The PDK used here is IHP SG13G2 with a modified .lib file: the timing, capacitance and power values were changed, while the .lef, .gds and wire RC files are unchanged. All results below are for the modified .lib, and differ from what the original PDK gives.

### src/rtl/reset_seq_pkg.sv
// rtl/reset_seq_pkg.sv - shared types and constants for the reset sequencer
//
// Purpose: state encoding, lock-loss counter width and the sequencing
//          counter width function used by reset_sequencer.
// Ports:   none (package).
package reset_seq_pkg;

   typedef enum logic [1:0] {
      HOLD    = 2'd0,
      STABLE  = 2'd1,
      RELEASE = 2'd2,
      RUN     = 2'd3
   } seq_state_e;

   localparam int LOCK_CNT_W = 8;

   // Wide enough for the larger of the lock-stable window and the full
   // release ramp, plus one bit of headroom for the increment on exit.
   function automatic int seq_cnt_width(input int lock_stable, input int n_dom, input int stage);
      int m;
      m = (lock_stable > n_dom * stage) ? lock_stable : n_dom * stage;
      return $clog2(m) + 1;
   endfunction

endpackage

### src/rtl/sync_ff.sv
// rtl/sync_ff.sv - single-bit multi-flop input synchroniser
//
// Purpose: brings an asynchronous level into the clk domain.
// Ports:   clk  - sampling clock
//          rst  - synchronous active-high reset, clears every stage to 0
//          d_i  - asynchronous input
//          q_o  - synchronised output, STAGES cycles behind d_i
module sync_ff #(
   parameter int STAGES = 2
) (
   input  logic clk,
   input  logic rst,
   input  logic d_i,
   output logic q_o
);

   logic [STAGES-1:0] sync_q;

   always_ff @(posedge clk) begin
      if (rst) begin
         sync_q <= '0;
      end else begin
         sync_q <= {sync_q[STAGES-2:0], d_i};
      end
   end

   assign q_o = sync_q[STAGES-1];

endmodule

### src/rtl/reset_sequencer.sv
// rtl/reset_sequencer.sv - staged multi-domain reset release after PLL lock
//
// Purpose: synchronises the board button and PLL lock, waits for a stable
//          lock window, then releases N_DOMAINS active-low resets in index
//          order at fixed spacing. Any loss of "good" re-asserts all domains.
//          Optional button debounce is compiled in with RESET_SEQ_DEBOUNCE_EN.
// Ports:   clk             - system clock
//          rst             - synchronous active-high reset
//          btn_rst_n_i     - asynchronous board reset button, active low
//          pll_locked_i    - asynchronous PLL lock
//          sw_rst_req_i    - synchronous one-cycle software reset request
//          rst_n_o         - per-domain active-low resets, bit 0 released first
//          all_released_o  - every domain released
//          state_o         - current sequencer state
//          lock_lost_cnt_o - saturating count of lock falling edges
module reset_sequencer
   import reset_seq_pkg::*;
#(
   parameter int N_DOMAINS          = 3,
   parameter int STAGE_CYCLES       = 16,
   parameter int LOCK_STABLE_CYCLES = 256,
   parameter int SYNC_STAGES        = 2,
   parameter int DEBOUNCE_CYCLES    = 1024
) (
   input  logic                  clk,
   input  logic                  rst,
   input  logic                  btn_rst_n_i,
   input  logic                  pll_locked_i,
   input  logic                  sw_rst_req_i,
   output logic [N_DOMAINS-1:0]  rst_n_o,
   output logic                  all_released_o,
   output logic [1:0]            state_o,
   output logic [LOCK_CNT_W-1:0] lock_lost_cnt_o
);

   localparam int CNT_W = seq_cnt_width(LOCK_STABLE_CYCLES, N_DOMAINS, STAGE_CYCLES);
   localparam logic [CNT_W-1:0] STABLE_LAST  = CNT_W'(LOCK_STABLE_CYCLES - 1);
   localparam logic [CNT_W-1:0] RELEASE_LAST = CNT_W'(N_DOMAINS * STAGE_CYCLES - 1);

   if (N_DOMAINS < 1 || N_DOMAINS > 8 || STAGE_CYCLES < 1 || LOCK_STABLE_CYCLES < 1 ||
       SYNC_STAGES < 2 || DEBOUNCE_CYCLES < 1) begin : g_param_check
      $error("reset_sequencer: parameter out of range");
   end

   logic btn_sync;
   logic lock_s;
   logic btn_s;
   logic good;

   sync_ff #(.STAGES(SYNC_STAGES)) u_sync_btn (
      .clk (clk),
      .rst (rst),
      .d_i (btn_rst_n_i),
      .q_o (btn_sync)
   );

   sync_ff #(.STAGES(SYNC_STAGES)) u_sync_lock (
      .clk (clk),
      .rst (rst),
      .d_i (pll_locked_i),
      .q_o (lock_s)
   );

`ifdef RESET_SEQ_DEBOUNCE_EN
   localparam int DB_W = $clog2(DEBOUNCE_CYCLES) + 1;
   localparam logic [DB_W-1:0] DB_LAST = DB_W'(DEBOUNCE_CYCLES - 1);

   logic            btn_db_q;
   logic [DB_W-1:0] db_cnt_q;

   // The debounced copy starts as "pressed" so the domains stay held until
   // the button has been seen released for a full window.
   always_ff @(posedge clk) begin
      if (rst) begin
         btn_db_q <= 1'b0;
         db_cnt_q <= '0;
      end else if (btn_sync == btn_db_q) begin
         db_cnt_q <= '0;
      end else if (db_cnt_q == DB_LAST) begin
         btn_db_q <= btn_sync;
         db_cnt_q <= '0;
      end else begin
         db_cnt_q <= db_cnt_q + DB_W'(1);
      end
   end

   assign btn_s = btn_db_q;
`else
   assign btn_s = btn_sync;
`endif

   assign good = lock_s & btn_s & ~sw_rst_req_i;

   seq_state_e            state_q, state_d;
   logic [CNT_W-1:0]      cnt_q, cnt_d;
   logic [N_DOMAINS-1:0]  rst_n_q, rst_n_d;
   logic                  all_rel_q;
   logic                  lock_prev_q;
   logic [LOCK_CNT_W-1:0] lock_lost_q;

   always_comb begin
      state_d = state_q;
      cnt_d   = cnt_q;
      rst_n_d = rst_n_q;
      // Not-good wins over every transition, including terminal counts.
      if (!good) begin
         state_d = HOLD;
         cnt_d   = '0;
         rst_n_d = '0;
      end else begin
         case (state_q)
            HOLD: begin
               state_d = STABLE;
               cnt_d   = '0;
               rst_n_d = '0;
            end
            STABLE: begin
               if (cnt_q == STABLE_LAST) begin
                  state_d = RELEASE;
                  cnt_d   = '0;
               end else begin
                  cnt_d = cnt_q + CNT_W'(1);
               end
            end
            RELEASE: begin
               cnt_d = cnt_q + CNT_W'(1);
               for (int k = 0; k < N_DOMAINS; k++) begin
                  if (cnt_q == CNT_W'((k + 1) * STAGE_CYCLES - 1)) begin
                     rst_n_d[k] = 1'b1;
                  end
               end
               if (cnt_q == RELEASE_LAST) begin
                  state_d = RUN;
                  cnt_d   = '0;
               end
            end
            RUN: begin
               rst_n_d = '1;
            end
            default: begin
               state_d = HOLD;
               cnt_d   = '0;
               rst_n_d = '0;
            end
         endcase
      end
   end

   always_ff @(posedge clk) begin
      if (rst) begin
         state_q     <= HOLD;
         cnt_q       <= '0;
         rst_n_q     <= '0;
         all_rel_q   <= 1'b0;
         lock_prev_q <= 1'b0;
         lock_lost_q <= '0;
      end else begin
         state_q     <= state_d;
         cnt_q       <= cnt_d;
         rst_n_q     <= rst_n_d;
         all_rel_q   <= &rst_n_d;
         lock_prev_q <= lock_s;
         if (lock_prev_q && !lock_s && (lock_lost_q != '1)) begin
            lock_lost_q <= lock_lost_q + LOCK_CNT_W'(1);
         end
      end
   end

   assign rst_n_o         = rst_n_q;
   assign all_released_o  = all_rel_q;
   assign state_o         = state_q;
   assign lock_lost_cnt_o = lock_lost_q;

endmodule

### config.mk
export PLATFORM = ihp-sg13g2
export DESIGN_NAME = reset_sequencer
export DESIGN_NICKNAME = d
export VERILOG_FILES = /design/src/rtl/reset_seq_pkg.sv /design/src/rtl/sync_ff.sv /design/src/rtl/reset_sequencer.sv
export SDC_FILE = /design/constraint.sdc
export NUM_CORES = 1
export LEC_CHECK = 0
export ABC_AREA = 1
export BUFFER_PORTS_ARGS = -buffer_cell sg13g2_buf_2
export CAP_MARGIN = 10
export CORE_UTILIZATION = 62
export DETAILED_ROUTE_END_ITERATION = 10
export LIB_FILES = /design/modified/sg13g2_stdcell_typ_1p20V_25C.lib
export MAX_ROUTING_LAYER = Metal4
export PLACE_DENSITY = 0.87
export SYNTH_ARGS = -nofsm -noshare
export SYNTH_HDL_FRONTEND = slang
export SYNTH_SLANG_ARGS = --single-unit
### constraint.sdc
create_clock -name clk -period 1.2 [get_ports clk]
set_input_delay 0.24 -clock clk [delete_from_list [all_inputs] [get_ports clk]]
set_output_delay 0.24 -clock clk [all_outputs]
set_load 0.005 [all_outputs]
### ihp-sg13g2_excerpts/config.mk
# From ihp-sg13g2/config.mk (excerpt)
# The design's config.mk overrides what is set with ?=.
export DONT_USE_CELLS += \
sg13g2_lgcp_1 \
sg13g2_sighold \
sg13g2_slgcp_1 \
sg13g2_dfrbp_2
export CORE_MARGIN ?= 17.5
export PLACE_DENSITY ?= 0.65
export MIN_ROUTING_LAYER    ?= Metal2
export MAX_ROUTING_LAYER    ?= Metal5
### ihp-sg13g2_excerpts/tech.lef
# From ihp-sg13g2/lef/sg13g2_tech.lef (excerpt)
LAYER Metal2
  TYPE ROUTING ;
  DIRECTION VERTICAL ;
  PITCH 0.48 ;
  WIDTH 0.20 ;
END Metal2
LAYER Metal3
  TYPE ROUTING ;
  DIRECTION HORIZONTAL ;
  PITCH 0.42 ;
  WIDTH 0.20 ;
END Metal3
LAYER Metal4
  TYPE ROUTING ;
  DIRECTION VERTICAL ;
  PITCH 0.48 ;
  WIDTH 0.20 ;
END Metal4
LAYER Metal5
  TYPE ROUTING ;
  DIRECTION HORIZONTAL ;
  PITCH 0.42 ;
  WIDTH 0.20 ;
END Metal5
# From ihp-sg13g2/lef/sg13g2_stdcell.lef (excerpt)
SITE CoreSite
  CLASS CORE ;
  SIZE 0.48 BY 3.78 ;
END CoreSite
### ihp-sg13g2_excerpts/setRC.tcl
# From ihp-sg13g2/setRC.tcl (excerpt)
# kohm/um and pF/um, for estimates until the routed wires are extracted.
set_layer_rc -layer Metal2 -resistance 2.53519E-03 -capacitance 1.69121E-04
set_layer_rc -layer Metal3 -resistance 1.54329E-03 -capacitance 1.82832E-04
set_layer_rc -layer Metal4 -resistance 6.31424E-04 -capacitance 1.66454E-04
set_layer_rc -layer Metal5 -resistance 6.84051E-04 -capacitance 8.57431E-05
set_wire_rc -signal -resistance 2.07259E-03 -capacitance 1.73072E-04
set_wire_rc -clock -resistance 2.48603E-03 -capacitance 1.44812E-04
### ihp-sg13g2_excerpts/modified/cells.lib
/* Modified .lib (not the original IHP SG13G2 values) */
/* Excerpt of the modified library that the flow read. Cells: for some kinds of gate, the type with
   the most instances after synthesis of run 1. Some cells of the worst setup path after layout of
   run 1 are included. Delay tables are given for some arcs of that path, cut to the rows and
   columns near its slews and loads. Further tables are examples, with their first few index points
   only. Other cells, attributes and tables are omitted. */
/* /design/modified/sg13g2_stdcell_typ_1p20V_25C.lib (modified) */
library (sg13g2_stdcell_typ_1p20V_25C) {
  delay_model : table_lookup;
  capacitive_load_unit (1,pf);
  leakage_power_unit : "1pW";
  time_unit : "1ns";
  voltage_unit : "1V";
  nom_voltage : 1.2;
  power_lut_template (POWER_7x7ds1) {
    variable_1 : input_transition_time;
    variable_2 : total_output_net_capacitance;
  }
  lu_table_template (TIMING_DELAY_7x7ds1) {
    variable_1 : input_net_transition;
    variable_2 : total_output_net_capacitance;
  }
  power_lut_template (passive_POWER_7x1ds1) {
    variable_1 : input_transition_time;
  }
  cell (sg13g2_a21oi_1) {
    area : 9.072;
    cell_leakage_power : 56.0937;
    pin (Y) {
      direction : "output";
      function : "!((A1*A2)+B1)";
      timing () {
        related_pin : "A1";
        timing_sense : negative_unate;
        timing_type : combinational;
        cell_rise (TIMING_DELAY_7x7ds1) {
          index_1 ("0.0186, 0.0966");
          index_2 ("0.001, 0.0234");
          values ( \
            "0.0516012, 0.196573", \
            "0.0799126, 0.232278" \
          );
        }
      }
    }
    pin (A1) {
      direction : "input";
      capacitance : 0.00274267;
      rise_capacitance : 0.00271719;
      fall_capacitance : 0.00276815;
    }
    pin (A2) {
      direction : "input";
      capacitance : 0.00277504;
      rise_capacitance : 0.0028172;
      fall_capacitance : 0.00273288;
    }
    pin (B1) {
      direction : "input";
      capacitance : 0.00261924;
      rise_capacitance : 0.00268341;
      fall_capacitance : 0.00255509;
    }
  }
  cell (sg13g2_and2_1) {
    area : 9.072;
    cell_leakage_power : 94.9509;
    pin (X) {
      direction : "output";
      function : "(A*B)";
      timing () {
        related_pin : "A";
        timing_sense : positive_unate;
        timing_type : combinational;
        cell_rise (TIMING_DELAY_7x7ds1) {
          index_1 ("0.0186, 0.0966, 0.174");
          index_2 ("0.001, 0.0234, 0.039");
          values ( \
            "0.0689494, 0.140485, 0.185936", \
            "0.102427, 0.174975, 0.220347", \
            "0.124395, 0.197803, 0.24341" \
          );
        }
      }
    }
    pin (A) {
      direction : "input";
      capacitance : 0.00305107;
      rise_capacitance : 0.00305324;
      fall_capacitance : 0.00304889;
    }
    pin (B) {
      direction : "input";
      capacitance : 0.00304334;
      rise_capacitance : 0.0031074;
      fall_capacitance : 0.00297929;
    }
  }
  cell (sg13g2_buf_1) {
    area : 7.2576;
    cell_leakage_power : 62.8807;
    pin (X) {
      direction : "output";
      function : "A";
      timing () {
        related_pin : "A";
        timing_sense : positive_unate;
        timing_type : combinational;
        cell_rise (TIMING_DELAY_7x7ds1) {
          index_1 ("0.0186, 0.0966, 0.174");
          index_2 ("0.001, 0.0234");
          values ( \
            "0.0422458, 0.0980178", \
            "0.0705282, 0.126844", \
            "0.0882198, 0.145162" \
          );
        }
      }
    }
    pin (A) {
      direction : "input";
      capacitance : 0.002535;
      rise_capacitance : 0.00256786;
      fall_capacitance : 0.00250214;
    }
  }
  cell (sg13g2_dfrbpq_1) {
    area : 48.9888;
    cell_leakage_power : 229.732;
    pin (Q) {
      direction : "output";
      function : "IQ";
      timing () {
        related_pin : "CLK";
        timing_sense : non_unate;
        timing_type : rising_edge;
        cell_rise (TIMING_DELAY_7x7ds1) {
          index_1 ("0.0186, 0.0966");
          index_2 ("0.001, 0.0234, 0.039");
          values ( \
            "0.131302, 0.186107, 0.222492", \
            "0.162862, 0.21815, 0.254633" \
          );
        }
      }
    }
    pin (CLK) {
      direction : "input";
      capacitance : 0.00229883;
      rise_capacitance : 0.00246456;
      fall_capacitance : 0.00210549;
      internal_power () {
        rise_power (passive_POWER_7x1ds1) {
          index_1 ("0.0186, 0.0966");
          values ( \
            "0.00850604, 0.00820859" \
          );
        }
      }
    }
    pin (D) {
      direction : "input";
      capacitance : 0.00117828;
      rise_capacitance : 0.00116991;
      fall_capacitance : 0.00118667;
    }
    pin (RESET_B) {
      direction : "input";
      capacitance : 0.00422193;
      rise_capacitance : 0.00423017;
      fall_capacitance : 0.00421506;
    }
    ff (IQ,IQN) {
      clear : "RESET_B'";
      clocked_on : "CLK";
      next_state : "D";
    }
  }
  cell (sg13g2_inv_1) {
    area : 5.4432;
    cell_leakage_power : 32.1316;
    pin (Y) {
      direction : "output";
      function : "!(A)";
      internal_power () {
        related_pin : "A";
        rise_power (POWER_7x7ds1) {
          index_1 ("0.0186, 0.0966");
          index_2 ("0.001, 0.0234, 0.039");
          values ( \
            "0.00113878, 0.0014644, 0.00145992", \
            "0.00113844, 0.00128314, 0.00134063" \
          );
        }
      }
    }
    pin (A) {
      direction : "input";
      capacitance : 0.00235131;
      rise_capacitance : 0.00239374;
      fall_capacitance : 0.00230888;
    }
  }
  cell (sg13g2_inv_2) {
    area : 7.2576;
    pin (Y) {
      direction : "output";
      function : "!(A)";
      timing () {
        related_pin : "A";
        timing_sense : negative_unate;
        timing_type : combinational;
        cell_rise (TIMING_DELAY_7x7ds1) {
          index_1 ("0.0186, 0.0966, 0.174");
          index_2 ("0.001, 0.0468");
          values ( \
            "0.0243192, 0.114651", \
            "0.0457824, 0.172334", \
            "0.056204, 0.217743" \
          );
        }
      }
    }
    pin (A) {
      direction : "input";
      capacitance : 0.0046534;
      rise_capacitance : 0.00473665;
      fall_capacitance : 0.00457015;
    }
  }
  cell (sg13g2_nand2_1) {
    area : 7.2576;
    cell_leakage_power : 50.3723;
    pin (Y) {
      direction : "output";
      function : "!(A*B)";
      timing () {
        related_pin : "A";
        timing_sense : negative_unate;
        timing_type : combinational;
        cell_fall (TIMING_DELAY_7x7ds1) {
          index_1 ("0.0186, 0.0966");
          index_2 ("0.001, 0.0234");
          values ( \
            "0.0265314, 0.109245", \
            "0.0465795, 0.145727" \
          );
        }
      }
      internal_power () {
        related_pin : "B";
        rise_power (POWER_7x7ds1) {
          index_1 ("0.0186, 0.0966, 0.174");
          index_2 ("0.001, 0.0234");
          values ( \
            "0.0013427, 0.00144426", \
            "0.0012377, 0.00135056", \
            "0.00131778, 0.00130811" \
          );
        }
      }
    }
    pin (A) {
      direction : "input";
      capacitance : 0.0024819;
      rise_capacitance : 0.00251777;
      fall_capacitance : 0.00244603;
    }
    pin (B) {
      direction : "input";
      capacitance : 0.00256118;
      rise_capacitance : 0.00266259;
      fall_capacitance : 0.00245977;
    }
  }
  cell (sg13g2_nand2_2) {
    area : 10.8864;
    pin (Y) {
      direction : "output";
      function : "!(A*B)";
      timing () {
        related_pin : "A";
        timing_sense : negative_unate;
        timing_type : combinational;
        cell_fall (TIMING_DELAY_7x7ds1) {
          index_1 ("0.0186, 0.0966, 0.174");
          index_2 ("0.001, 0.0468");
          values ( \
            "0.0244279, 0.113069", \
            "0.0428245, 0.149499", \
            "0.0532043, 0.181142" \
          );
        }
      }
    }
    pin (A) {
      direction : "input";
      capacitance : 0.00480879;
      rise_capacitance : 0.00488843;
      fall_capacitance : 0.00472917;
    }
    pin (B) {
      direction : "input";
      capacitance : 0.00491329;
      rise_capacitance : 0.00511899;
      fall_capacitance : 0.0047076;
    }
  }
  cell (sg13g2_nand3_1) {
    area : 9.072;
    pin (Y) {
      direction : "output";
      function : "!(A*B*C)";
      timing () {
        related_pin : "A";
        timing_sense : negative_unate;
        timing_type : combinational;
        cell_fall (TIMING_DELAY_7x7ds1) {
          index_1 ("0.0186, 0.0966, 0.174");
          index_2 ("0.001, 0.0234, 0.039");
          values ( \
            "0.038658, 0.158614, 0.240509", \
            "0.0610901, 0.191031, 0.273393", \
            "0.0753572, 0.22205, 0.306041" \
          );
        }
      }
    }
    pin (A) {
      direction : "input";
      capacitance : 0.0024766;
      rise_capacitance : 0.00250754;
      fall_capacitance : 0.00244567;
    }
    pin (B) {
      direction : "input";
      capacitance : 0.00258816;
      rise_capacitance : 0.00267882;
      fall_capacitance : 0.0024975;
    }
    pin (C) {
      direction : "input";
      capacitance : 0.00256209;
      rise_capacitance : 0.00266621;
      fall_capacitance : 0.00245796;
    }
  }
  cell (sg13g2_nor2_1) {
    area : 7.2576;
    cell_leakage_power : 37.3156;
    pin (Y) {
      direction : "output";
      function : "!(A+B)";
    }
    pin (A) {
      direction : "input";
      capacitance : 0.00334475;
      rise_capacitance : 0.0033134;
      fall_capacitance : 0.0033761;
    }
    pin (B) {
      direction : "input";
      capacitance : 0.00321097;
      rise_capacitance : 0.00329205;
      fall_capacitance : 0.00312987;
    }
  }
  cell (sg13g2_nor2b_2) {
    area : 12.7008;
    pin (Y) {
      direction : "output";
      function : "!(A+!B_N)";
      timing () {
        related_pin : "A";
        timing_sense : negative_unate;
        timing_type : combinational;
        cell_rise (TIMING_DELAY_7x7ds1) {
          index_1 ("0.0186, 0.0966");
          index_2 ("0.001, 0.0468, 0.078");
          values ( \
            "0.0310291, 0.168587, 0.259663", \
            "0.0518184, 0.204265, 0.295483" \
          );
        }
      }
    }
    pin (A) {
      direction : "input";
      capacitance : 0.00623882;
      rise_capacitance : 0.00641078;
      fall_capacitance : 0.00606686;
    }
    pin (B_N) {
      direction : "input";
      capacitance : 0.00294852;
      rise_capacitance : 0.00299752;
      fall_capacitance : 0.00289951;
    }
  }
  cell (sg13g2_o21ai_1) {
    area : 9.072;
    cell_leakage_power : 93.7136;
    pin (Y) {
      direction : "output";
      function : "!((A1+A2)*B1)";
      timing () {
        related_pin : "A2";
        timing_sense : negative_unate;
        timing_type : combinational;
        cell_rise (TIMING_DELAY_7x7ds1) {
          index_1 ("0.0186, 0.0966, 0.174, 0.3294");
          index_2 ("0.001, 0.0234");
          values ( \
            "0.0660867, 0.244491", \
            "0.0993241, 0.284751", \
            "0.122652, 0.324078", \
            "0.156308, 0.397186" \
          );
        }
      }
    }
    pin (A1) {
      direction : "input";
      capacitance : 0.00384357;
      rise_capacitance : 0.00394917;
      fall_capacitance : 0.00373797;
    }
    pin (A2) {
      direction : "input";
      capacitance : 0.00380828;
      rise_capacitance : 0.0040214;
      fall_capacitance : 0.00359517;
    }
    pin (B1) {
      direction : "input";
      capacitance : 0.00365898;
      rise_capacitance : 0.00376157;
      fall_capacitance : 0.00355639;
    }
  }
  cell (sg13g2_tiehi) {
    area : 7.2576;
    cell_leakage_power : 40.0656;
    pin (L_HI) {
      direction : "output";
      function : "1";
    }
  }
  cell (sg13g2_xnor2_1) {
    area : 14.5152;
    cell_leakage_power : 101.279;
    pin (Y) {
      direction : "output";
      function : "!(A^B)";
      timing () {
        related_pin : "A";
        timing_sense : non_unate;
        timing_type : combinational;
        cell_rise (TIMING_DELAY_7x7ds1) {
          index_1 ("0.0186, 0.0966");
          index_2 ("0.001, 0.0234, 0.039");
          values ( \
            "0.0538521, 0.184551, 0.273584", \
            "0.0811184, 0.216397, 0.30579" \
          );
        }
      }
    }
    pin (A) {
      direction : "input";
      capacitance : 0.00466609;
      rise_capacitance : 0.00469363;
      fall_capacitance : 0.00463854;
    }
    pin (B) {
      direction : "input";
      capacitance : 0.0042233;
      rise_capacitance : 0.00424098;
      fall_capacitance : 0.00420562;
    }
  }
}
# results with the modified .lib
## The excerpt's cells in the synthesized netlist of run 1

Instances and area:

| cell | count | total area (um^2) |
|---|---|---|
| nand2_1 | 57 | 413.7 |
| inv_1 | 29 | 157.9 |
| dfrbpq_1 | 28 | 1371.7 |
| nand3_1 | 13 | 117.9 |
| nor2_1 | 9 | 65.3 |
| a21oi_1 | 8 | 72.6 |
| inv_2 | 5 | 36.3 |
| nand2_2 | 4 | 43.5 |
| xnor2_1 | 3 | 43.5 |
| nor2b_2 | 3 | 38.1 |
| o21ai_1 | 3 | 27.2 |
| and2_1 | 1 | 9.1 |
| buf_1 | 1 | 7.3 |
| tiehi | 1 | 7.3 |
| types not in the excerpt (10) | 24 | 270.3 |
| all cells | 189 | 2681.6 |

## Slew, load and delay along the final worst setup path of run 1

Loads are pin plus wire capacitance. Wire resistance can move a delay away from a plain table lookup.

- Path type: flip-flop to flip-flop
- Clock arrival at the launching flip-flop: 0.1718 ns

Arc by arc:

| cell | arc | edges | input wire delay (ns) | input transition (ns) | output load (pF) | cell delay (ns) |
|---|---|---|---|---|---|---|
| dfrbpq_1 | CLK->Q | rise->rise | 0.0000 | 0.0641 | 0.0229 | 0.2036 |
| nand2_2 | A->Y | rise->fall | 0.0002 | 0.0836 | 0.0123 | 0.0652 |
| nor2b_2 | A->Y | fall->rise | 0.0001 | 0.0500 | 0.0202 | 0.0994 |
| nand2_2 | A->Y | rise->fall | 0.0002 | 0.1020 | 0.0060 | 0.0554 |
| inv_2 | A->Y | fall->rise | 0.0001 | 0.0391 | 0.0069 | 0.0428 |
| nand3_1 | A->Y | rise->fall | 0.0000 | 0.0334 | 0.0160 | 0.1242 |
| o21ai_1 | A2->Y | fall->rise | 0.0001 | 0.1336 | 0.0030 | 0.1280 |
| nand2_1 | A->Y | rise->fall | 0.0000 | 0.0938 | 0.0065 | 0.0700 |
| inv_2 | A->Y | fall->rise | 0.0001 | 0.0535 | 0.0022 | 0.0366 |

- Arrival: 0.9978 ns
- Required time: 1.2716 ns
- Slack: 0.2738 ns

# results with the modified .lib
==> impl_metrics.py, run 1 <==
metrics = {
    "synth": {
        "ys_ff_latch": 28,
        "synth-simple-area-share_pct": 33.22,
        "synthMuxAreaShare_pct": 0,
        "synth_flop_cell": "dfrbpq_1",
        "synth_top_area_share_pct": 51.15,
        "synth_xor_xnor_area_share_pct": 3.248,
        "syn-mean-instance-area_um2": 14.19,
        "synthTopCellsByCount": "nand2_1 (57), inv_1 (29), dfrbpq_1 (28), nand3_1 (13), nor2_1 (9)",
        "synth_comb_area_leader": "simple AND/OR/NAND/NOR gates",
        "syn-cell-area_um2": 2682,
        "syn_inst": 189,
        "synth.distinct_cells": 24,
        "ys_seq_area_share_pct": 51.15,
        "synth_most_common_cell": "nand2_1",
        "yosys.area.top_type": "dfrbpq_1",
        "synth_area_leaders": "dfrbpq_1 (51%), nand2_1 (15%), inv_1 (5.9%)",
        "yosysWarnings": 1,
        "synth-compound-area-share_pct": 4.599,
    },
    "timing": {
        "max_freq_ghz": 1.080,
        "slew_violations": 0,
        "hold_violations": 0,
        "rsz0062_at_grt": "false",
        "finalClockSkew_ns": 0.01303,
        "setup_viol": 0,
        "worst_hold_slack_ns": 0.2075,
        "setup_tns_ns": 0,
        "period_share_pct": 77.18,
        "period_minus_slack_ns": 0.9262,
        "worst_pin_slew_ns": 0.2608,
        "slew-limit-headroom_pct": 89.60,
        "drv_fanout": 0,
    },
    "cts": {
        "cts.sinks": 28,
        "cts-root-buf": "buf_2",
        "cts_tree": "built",
        "path_clk_slew_ns": 0.06,
        "cts_resized": 0,
        "ctsHoldBuffers": 0,
        "h-tree-depth": 2,
        "clockBufferDepth": 2,
        "postCtsSetupBuffers": 0,
        "cts_buffers": 5,
        "clk_latency_ns": 0.17,
    },
    "worst_setup_path": {
        "reg2reg_from": "lock_lost_cnt_o[0]",
        "path_cells": "nand2_2 > nor2b_2 > nand2_2 > inv_2 > nand3_1 > o21ai_1 > nand2_1 > inv_2",
        "crit_type": "reg2reg",
        "cp_max_fo": 4,
        "crit_required_ns": 1.27,
        "worst-path-buf-inv": 2,
        "r2r_cells": 8,
        "crit_path_end_kind": "flop",
        "cpMaxStageDelayCell": "dfrbpq_1",
        "cp_data_arrival_time_ns": 1.00,
        "reg2reg_slack_ns": 0.27,
        "path_delay_family": "simple AND/OR/NAND/NOR gates",
        "max_stage_delay_ns": 0.20,
        "r2r_end": "lock_lost_cnt_o[7]",
        "start_kind": "flop",
    },
    "floorplanning": {
        "die_h_um": 100.8,
        "io_pins": 19,
        "start_util_pct": 63.93,
        "rows": 17,
        "fp.dieW_um": 100.8,
        "die_area_um2": 10150,
        "core_area_um2": 4195,
        "n_tap_cell": 0,
    },
    "route": {
        "avgViaCountPerCell": 4.905,
        "post_drt_wl_per_cell_um": 15.81,
        "top_layer": "Metal4",
        "drc": 0,
        "wl_metal2_um": 2128,
        "wl_um": 3825,
        "drt_first_pass_iters": 4,
        "dr_wl_metal4_um": 86,
        "wl_metal3_um": 1610,
        "ant_nets": 0,
        "vias": 1187,
        "drtIter0Drc": 38,
    },
    "power": {
        "ir_worst_vdd_mv": 4.365,
        "power.leakage_nw": 47.33,
        "p_per_area_nw_per_um2": 391.0,
    },
    "placed_design": {
        "port_buffers": 18,
        "hpwlAfterDp_um": 3048,
        "place_congestion": 0.5852,
        "place_inst": 237,
    },
    "worst_hold_path": {
        "min_from": "btn_rst_n_i",
        "min_path_type": "in2reg",
        "hold_depth": 2,
        "worstHoldEndpoint": "u_sync_btn.sync_q[0]",
    },
    "global_route": {
        "grt_remaining_overflow": 0,
        "grt_util_all_layers_pct": 8.296,
        "first_global_vias": 1170,
        "grt_max_degree": 9,
        "grt_pass1_wl_um": 6494,
        "antenna_found_initial": 0,
    },
    "final_layout": {
        "drive_above_1_share_pct": 16.12,
        "antenna_cells": 0,
        "fill_cells": 212,
        "flow.area_growth_from_synthesis_pct": 15.90,
        "final_cells": 242,
        "fin_nets": 249,
    },
    "outcome": {
        "status": "finished clean",
    },
    "job": {
        "drv_cap": 0,
    },
}
state kept, by name (all words and copies together) (netlist names):
signal	count
all_released_o	1
cnt_q	9
lock_lost_cnt_o	8
lock_prev_q	1
rst_n_o	3
state_o	2
u_sync_btn.sync_q	2
u_sync_lock.sync_q	2
metrics by stage:
stage / total power, mW / cell area (µm²) / utilization [%] / setup WS (ns)
finish: 1.215 / 3108 / 74.09 / 0.2738
detailed placement: 1.016 / 3063 / 73.01 / 0.2593
global route: 1.258 / 3108 / 74.09 / 0.1555
CTS: 1.224 / 3108 / 74.09 / 0.2609
global placement: 1.016 / 3063 / 73.01 / 0.2781
floorplan: 1.009 / 2878 / - / 0.4020
cells by family (layout without fill, tap and decap cells):
| logic type | Yosys count | after routing |
|---|---|---|
| other cells | 1 | 28 |
| simple gates | 106 | 106 |
| flops | 28 | 28 |
| buf+inv | 35 | 61 |
| compound gates | 13 | 13 |
| xor+xnor | 6 | 6 |
how the worst max path moves through the flow:
stage	start	slack, ns	to	cells after the start
after floorplan	lock_lost_cnt_o[0]	0.40	lock_lost_cnt_o[7]	8
after global placement	sw_rst_req_i	0.28	cnt_q[6]	5
after detailed placement	sw_rst_req_i	0.26	cnt_q[6]	5
after CTS	lock_lost_cnt_o[0]	0.26	lock_lost_cnt_o[7]	8
after global routing	lock_lost_cnt_o[0]	0.16	lock_lost_cnt_o[7]	8
final	lock_lost_cnt_o[0]	0.27	lock_lost_cnt_o[7]	8
metal layers:
metal | vias up | GRT usage [%]
Metal1 | 683 | -
Metal2 | 486 | 15.40
Metal3 | 18 | 9.197
Metal4 | 0 | 0
Metal5 | - | -
where the power goes:
part           switching, mW  internal (mW)
logic                 0.0183        0.00839
registers            0.00274          0.972
clock network          0.163         0.0512
total                  0.184           1.03
cell type report:
class | count | area [µm²] | share of cell area, %
Sequential cell | 28 | 1372 | 44.13
Timing Repair Buffer | 22 | 192.3 | 6.188
Clock buffer | 5 | 45.36 | 1.459
Inverter | 34 | 194.1 | 6.246
Multi-Input combinational cell | 125 | 1101 | 35.43
Tie cell | 28 | 203.2 | 6.538
layout by cell type (no fill, tap or decap):
| cell | netlist | layout |
|---|---|---|
| a21o_1 | 1 | 1 |
| a21oi_1 | 8 | 8 |
| a22oi_1 | 1 | 1 |
| and2_1 | 1 | 1 |
| buf_1 | 1 | 4 |
| buf_2 | 0 | 23 |
| dfrbpq_1 | 28 | 28 |
| inv_1 | 29 | 29 |
| inv_2 | 5 | 5 |
| nand2_1 | 57 | 57 |
| nand2_2 | 4 | 4 |
| nand2b_1 | 2 | 2 |
| nand3_1 | 13 | 13 |
| nand3b_1 | 2 | 2 |
| nand4_1 | 3 | 3 |
| nor2_1 | 9 | 9 |
| nor2_2 | 2 | 2 |
| nor2b_1 | 5 | 5 |
| nor2b_2 | 3 | 3 |
| nor3_1 | 3 | 3 |
| nor3_2 | 2 | 2 |
| o21ai_1 | 3 | 3 |
| tiehi | 1 | 28 |
| xnor2_1 | 3 | 3 |
| xor2_1 | 3 | 3 |
(Power assumes the default switching activity.)
==> run 2: changes to the inputs <==
- CORE_UTILIZATION: 62 -> 52
- PLACE_DENSITY: 0.87 -> 0.77
- clock period: 1.2 -> 0.84 ns (I/O delays scaled with it)
# results with the modified .lib
==> run 2 against run 1 <==
Wire length up 26%. Via count rose by 12%. Non-clock buffer count increased by 26. Global-route usage increased by 0.19 points. Clock skew down 0.0095 ns. Combinational power up 64%. The flow now finishes with violations (negative setup slack). Hold slack got worse by 0.063 ns.
==> impl_metrics.py, run 2 (same netlist as run 1, synthesis figures left out) <==
metrics = {
    "final_layout": {
        "fill_cells": 244,
        "largest_register_ffs": 9,
        "final_cell_area_um2": 3495,
        "multi_input_area_um2": 1210,
        "regMostFlops": "cnt_q",
        "regArea_um2": 1381,
        "final_cell_mix": "nand2_1 (37), tiehi (28), nand2_2 (24)",
        "antenna_cells": 0,
        "layout_commonest_cell": "nand2_1",
        "fin_nets": 275,
        "drive_above_1_share_pct": 32.46,
        "final_cells": 268,
        "flow.area_growth_from_synthesis_pct": 30.31,
    },
    "worst_setup_path": {
        "cp_data_arrival_time_ns": 0.95,
        "r2r_end": "state_o[0]",
        "reg2reg_slack_ns": -0.04,
        "r2r_cells": 8,
        "crit_type": "reg2reg",
        "max_stage_delay_ns": 0.16,
        "crit_required_ns": 0.91,
        "cp_max_fo": 5,
        "worst-path-buf-inv": 2,
        "path_delay_family": "simple AND/OR/NAND/NOR gates",
        "reg2reg_from": "cnt_q[2]",
        "start_kind": "flop",
        "crit_path_end_kind": "flop",
        "critPathMostFrequentCell": "nand2_2",
        "cpMaxStageDelayCell": "dfrbpq_2",
        "path_cells": "nand3_1 > buf_4 > nor3_2 > nand4_1 > nand2_1 > nand2_2 > nand2_2 > inv_2",
    },
    "cts": {
        "cts_buffers": 5,
        "ctsHoldBuffers": 0,
        "cts_tree": "built",
        "path_clk_slew_ns": 0.04,
        "cts.sinks": 28,
        "h-tree-depth": 2,
        "clk_latency_ns": 0.16,
        "cts-root-buf": "buf_4",
        "clockBufferDepth": 2,
    },
    "global_route": {
        "grt_remaining_overflow": 0,
        "grt_pass1_wl_um": 7718,
        "first_global_vias": 1336,
        "grt_max_degree": 9,
        "grt_util_all_layers_pct": 8.489,
        "antenna_found_initial": 0,
    },
    "route": {
        "drc": 0,
        "drtIter0Drc": 110,
        "drt_first_pass_iters": 4,
        "wl_um": 4838,
        "ant_nets": 0,
        "avgViaCountPerCell": 4.978,
        "vias": 1334,
        "post_drt_wl_per_cell_um": 18.05,
    },
    "timing": {
        "drv_fanout": 0,
        "setup_viol": 5,
        "finalClockSkew_ns": 0.003532,
        "worst_hold_slack_ns": 0.1448,
        "worst_pin_slew_ns": 0.1894,
        "setup_tns_ns": -0.1449,
        "rsz0062_at_grt": "true",
        "period_minus_slack_ns": 0.8804,
        "max_freq_ghz": 1.136,
        "hold_violations": 0,
        "setup_ws_ns": -0.04037,
        "slew_violations": 0,
        "period_share_pct": 104.8,
        "slew-limit-headroom_pct": 92.45,
    },
    "outcome": {
        "violations": "negative setup slack",
        "status": "complete, but fails checks",
    },
    "floorplanning": {
        "die_area_um2": 11410,
        "die_h_um": 106.8,
        "io_pins": 19,
        "n_tap_cell": 0,
        "core_area_um2": 4866,
        "fp.dieW_um": 106.8,
        "rows": 18,
        "start_util_pct": 55.11,
    },
    "worst_hold_path": {
        "min_path_type": "in2reg",
        "hold_depth": 2,
        "worstHoldEndpoint": "u_sync_lock.sync_q[0]",
        "min_from": "pll_locked_i",
    },
    "placed_design": {
        "placed_area_um2": 3177,
        "place_inst": 252,
        "place_congestion": 0.5798,
        "hpwlAfterDp_um": 3498,
        "port_buffers": 18,
    },
    "power": {
        "p_total_mw": 1.828,
        "ir_worst_vdd_mv": 8.294,
        "power.leakage_nw": 62.35,
        "p_per_area_nw_per_um2": 523.2,
    },
    "job": {
        "drv_cap": 0,
    },
}
==> run 2: layout make-up <==
| type | count | area share, % |
|---|---|---|
| timing repair buffer | 48 | 11.79 |
| sequential | 28 | 39.51 |
| clock buffer | 5 | 2.077 |
| multi-input combinational | 125 | 34.63 |
| tie | 28 | 5.815 |
| inverter | 34 | 6.179 |
==> run 2: what timing repair did <==
action | in CTS | in global routing
setup buffers | 2 | 9
pin swaps | 2 | 14
resized for setup | 2 | 44
setup endpoints to repair | 12 | 22
==> run 2: routing by layer <==
| metal | wire length (µm) | vias up | GRT usage, % |
|---|---|---|---|
| Metal5 | 0 | - | - |
| Metal4 | 140 | 0 | 0.04283 |
| Metal3 | 1880 | 30 | 8.700 |
| Metal2 | 2818 | 570 | 16.66 |
| Metal1 | - | 734 | - |
==> run 2: through the flow <==
stage               util (%)  setup WS (ns)
finish                 71.81       -0.04037
global route           71.81        -0.1149
CTS                    67.38       -0.01272
detailed placement     65.29       -0.04061
global placement       65.29       0.005476
floorplan                  -        0.04201
==> run 2: worst max path at each step <==
stage | from | depth (start not counted) | endpoint | slack, ns
6_report | cnt_q[2] | 8 | state_o[0] | -0.04
5_1_grt | cnt_q[3] | 7 | state_o[0] | -0.11
4_1_cts | cnt_q[0] | 8 | cnt_q[8] | -0.01
3_5_place_dp | cnt_q[2] | 7 | cnt_q[8] | -0.04
3_3_place_gp | cnt_q[2] | 7 | state_o[0] | 0.005
2_1_floorplan | lock_lost_cnt_o[0] | 8 | lock_lost_cnt_o[7] | 0.04
==> run 2: power breakdown <==
part	switching [mW]	internal [mW]
registers	0.00293	1.40
clock network	0.250	0.134
logic	0.0308	0.0131
total	0.284	1.54
==> run 2: worst reg2reg max path, stage by stage, from the launching register on <==
cell,delay [ns]
dfrbpq_2,0.16
nand3_1,0.08
buf_4,0.09
nor3_2,0.16
nand4_1,0.14
nand2_1,0.06
nand2_2,0.04
nand2_2,0.03
inv_2,0.03
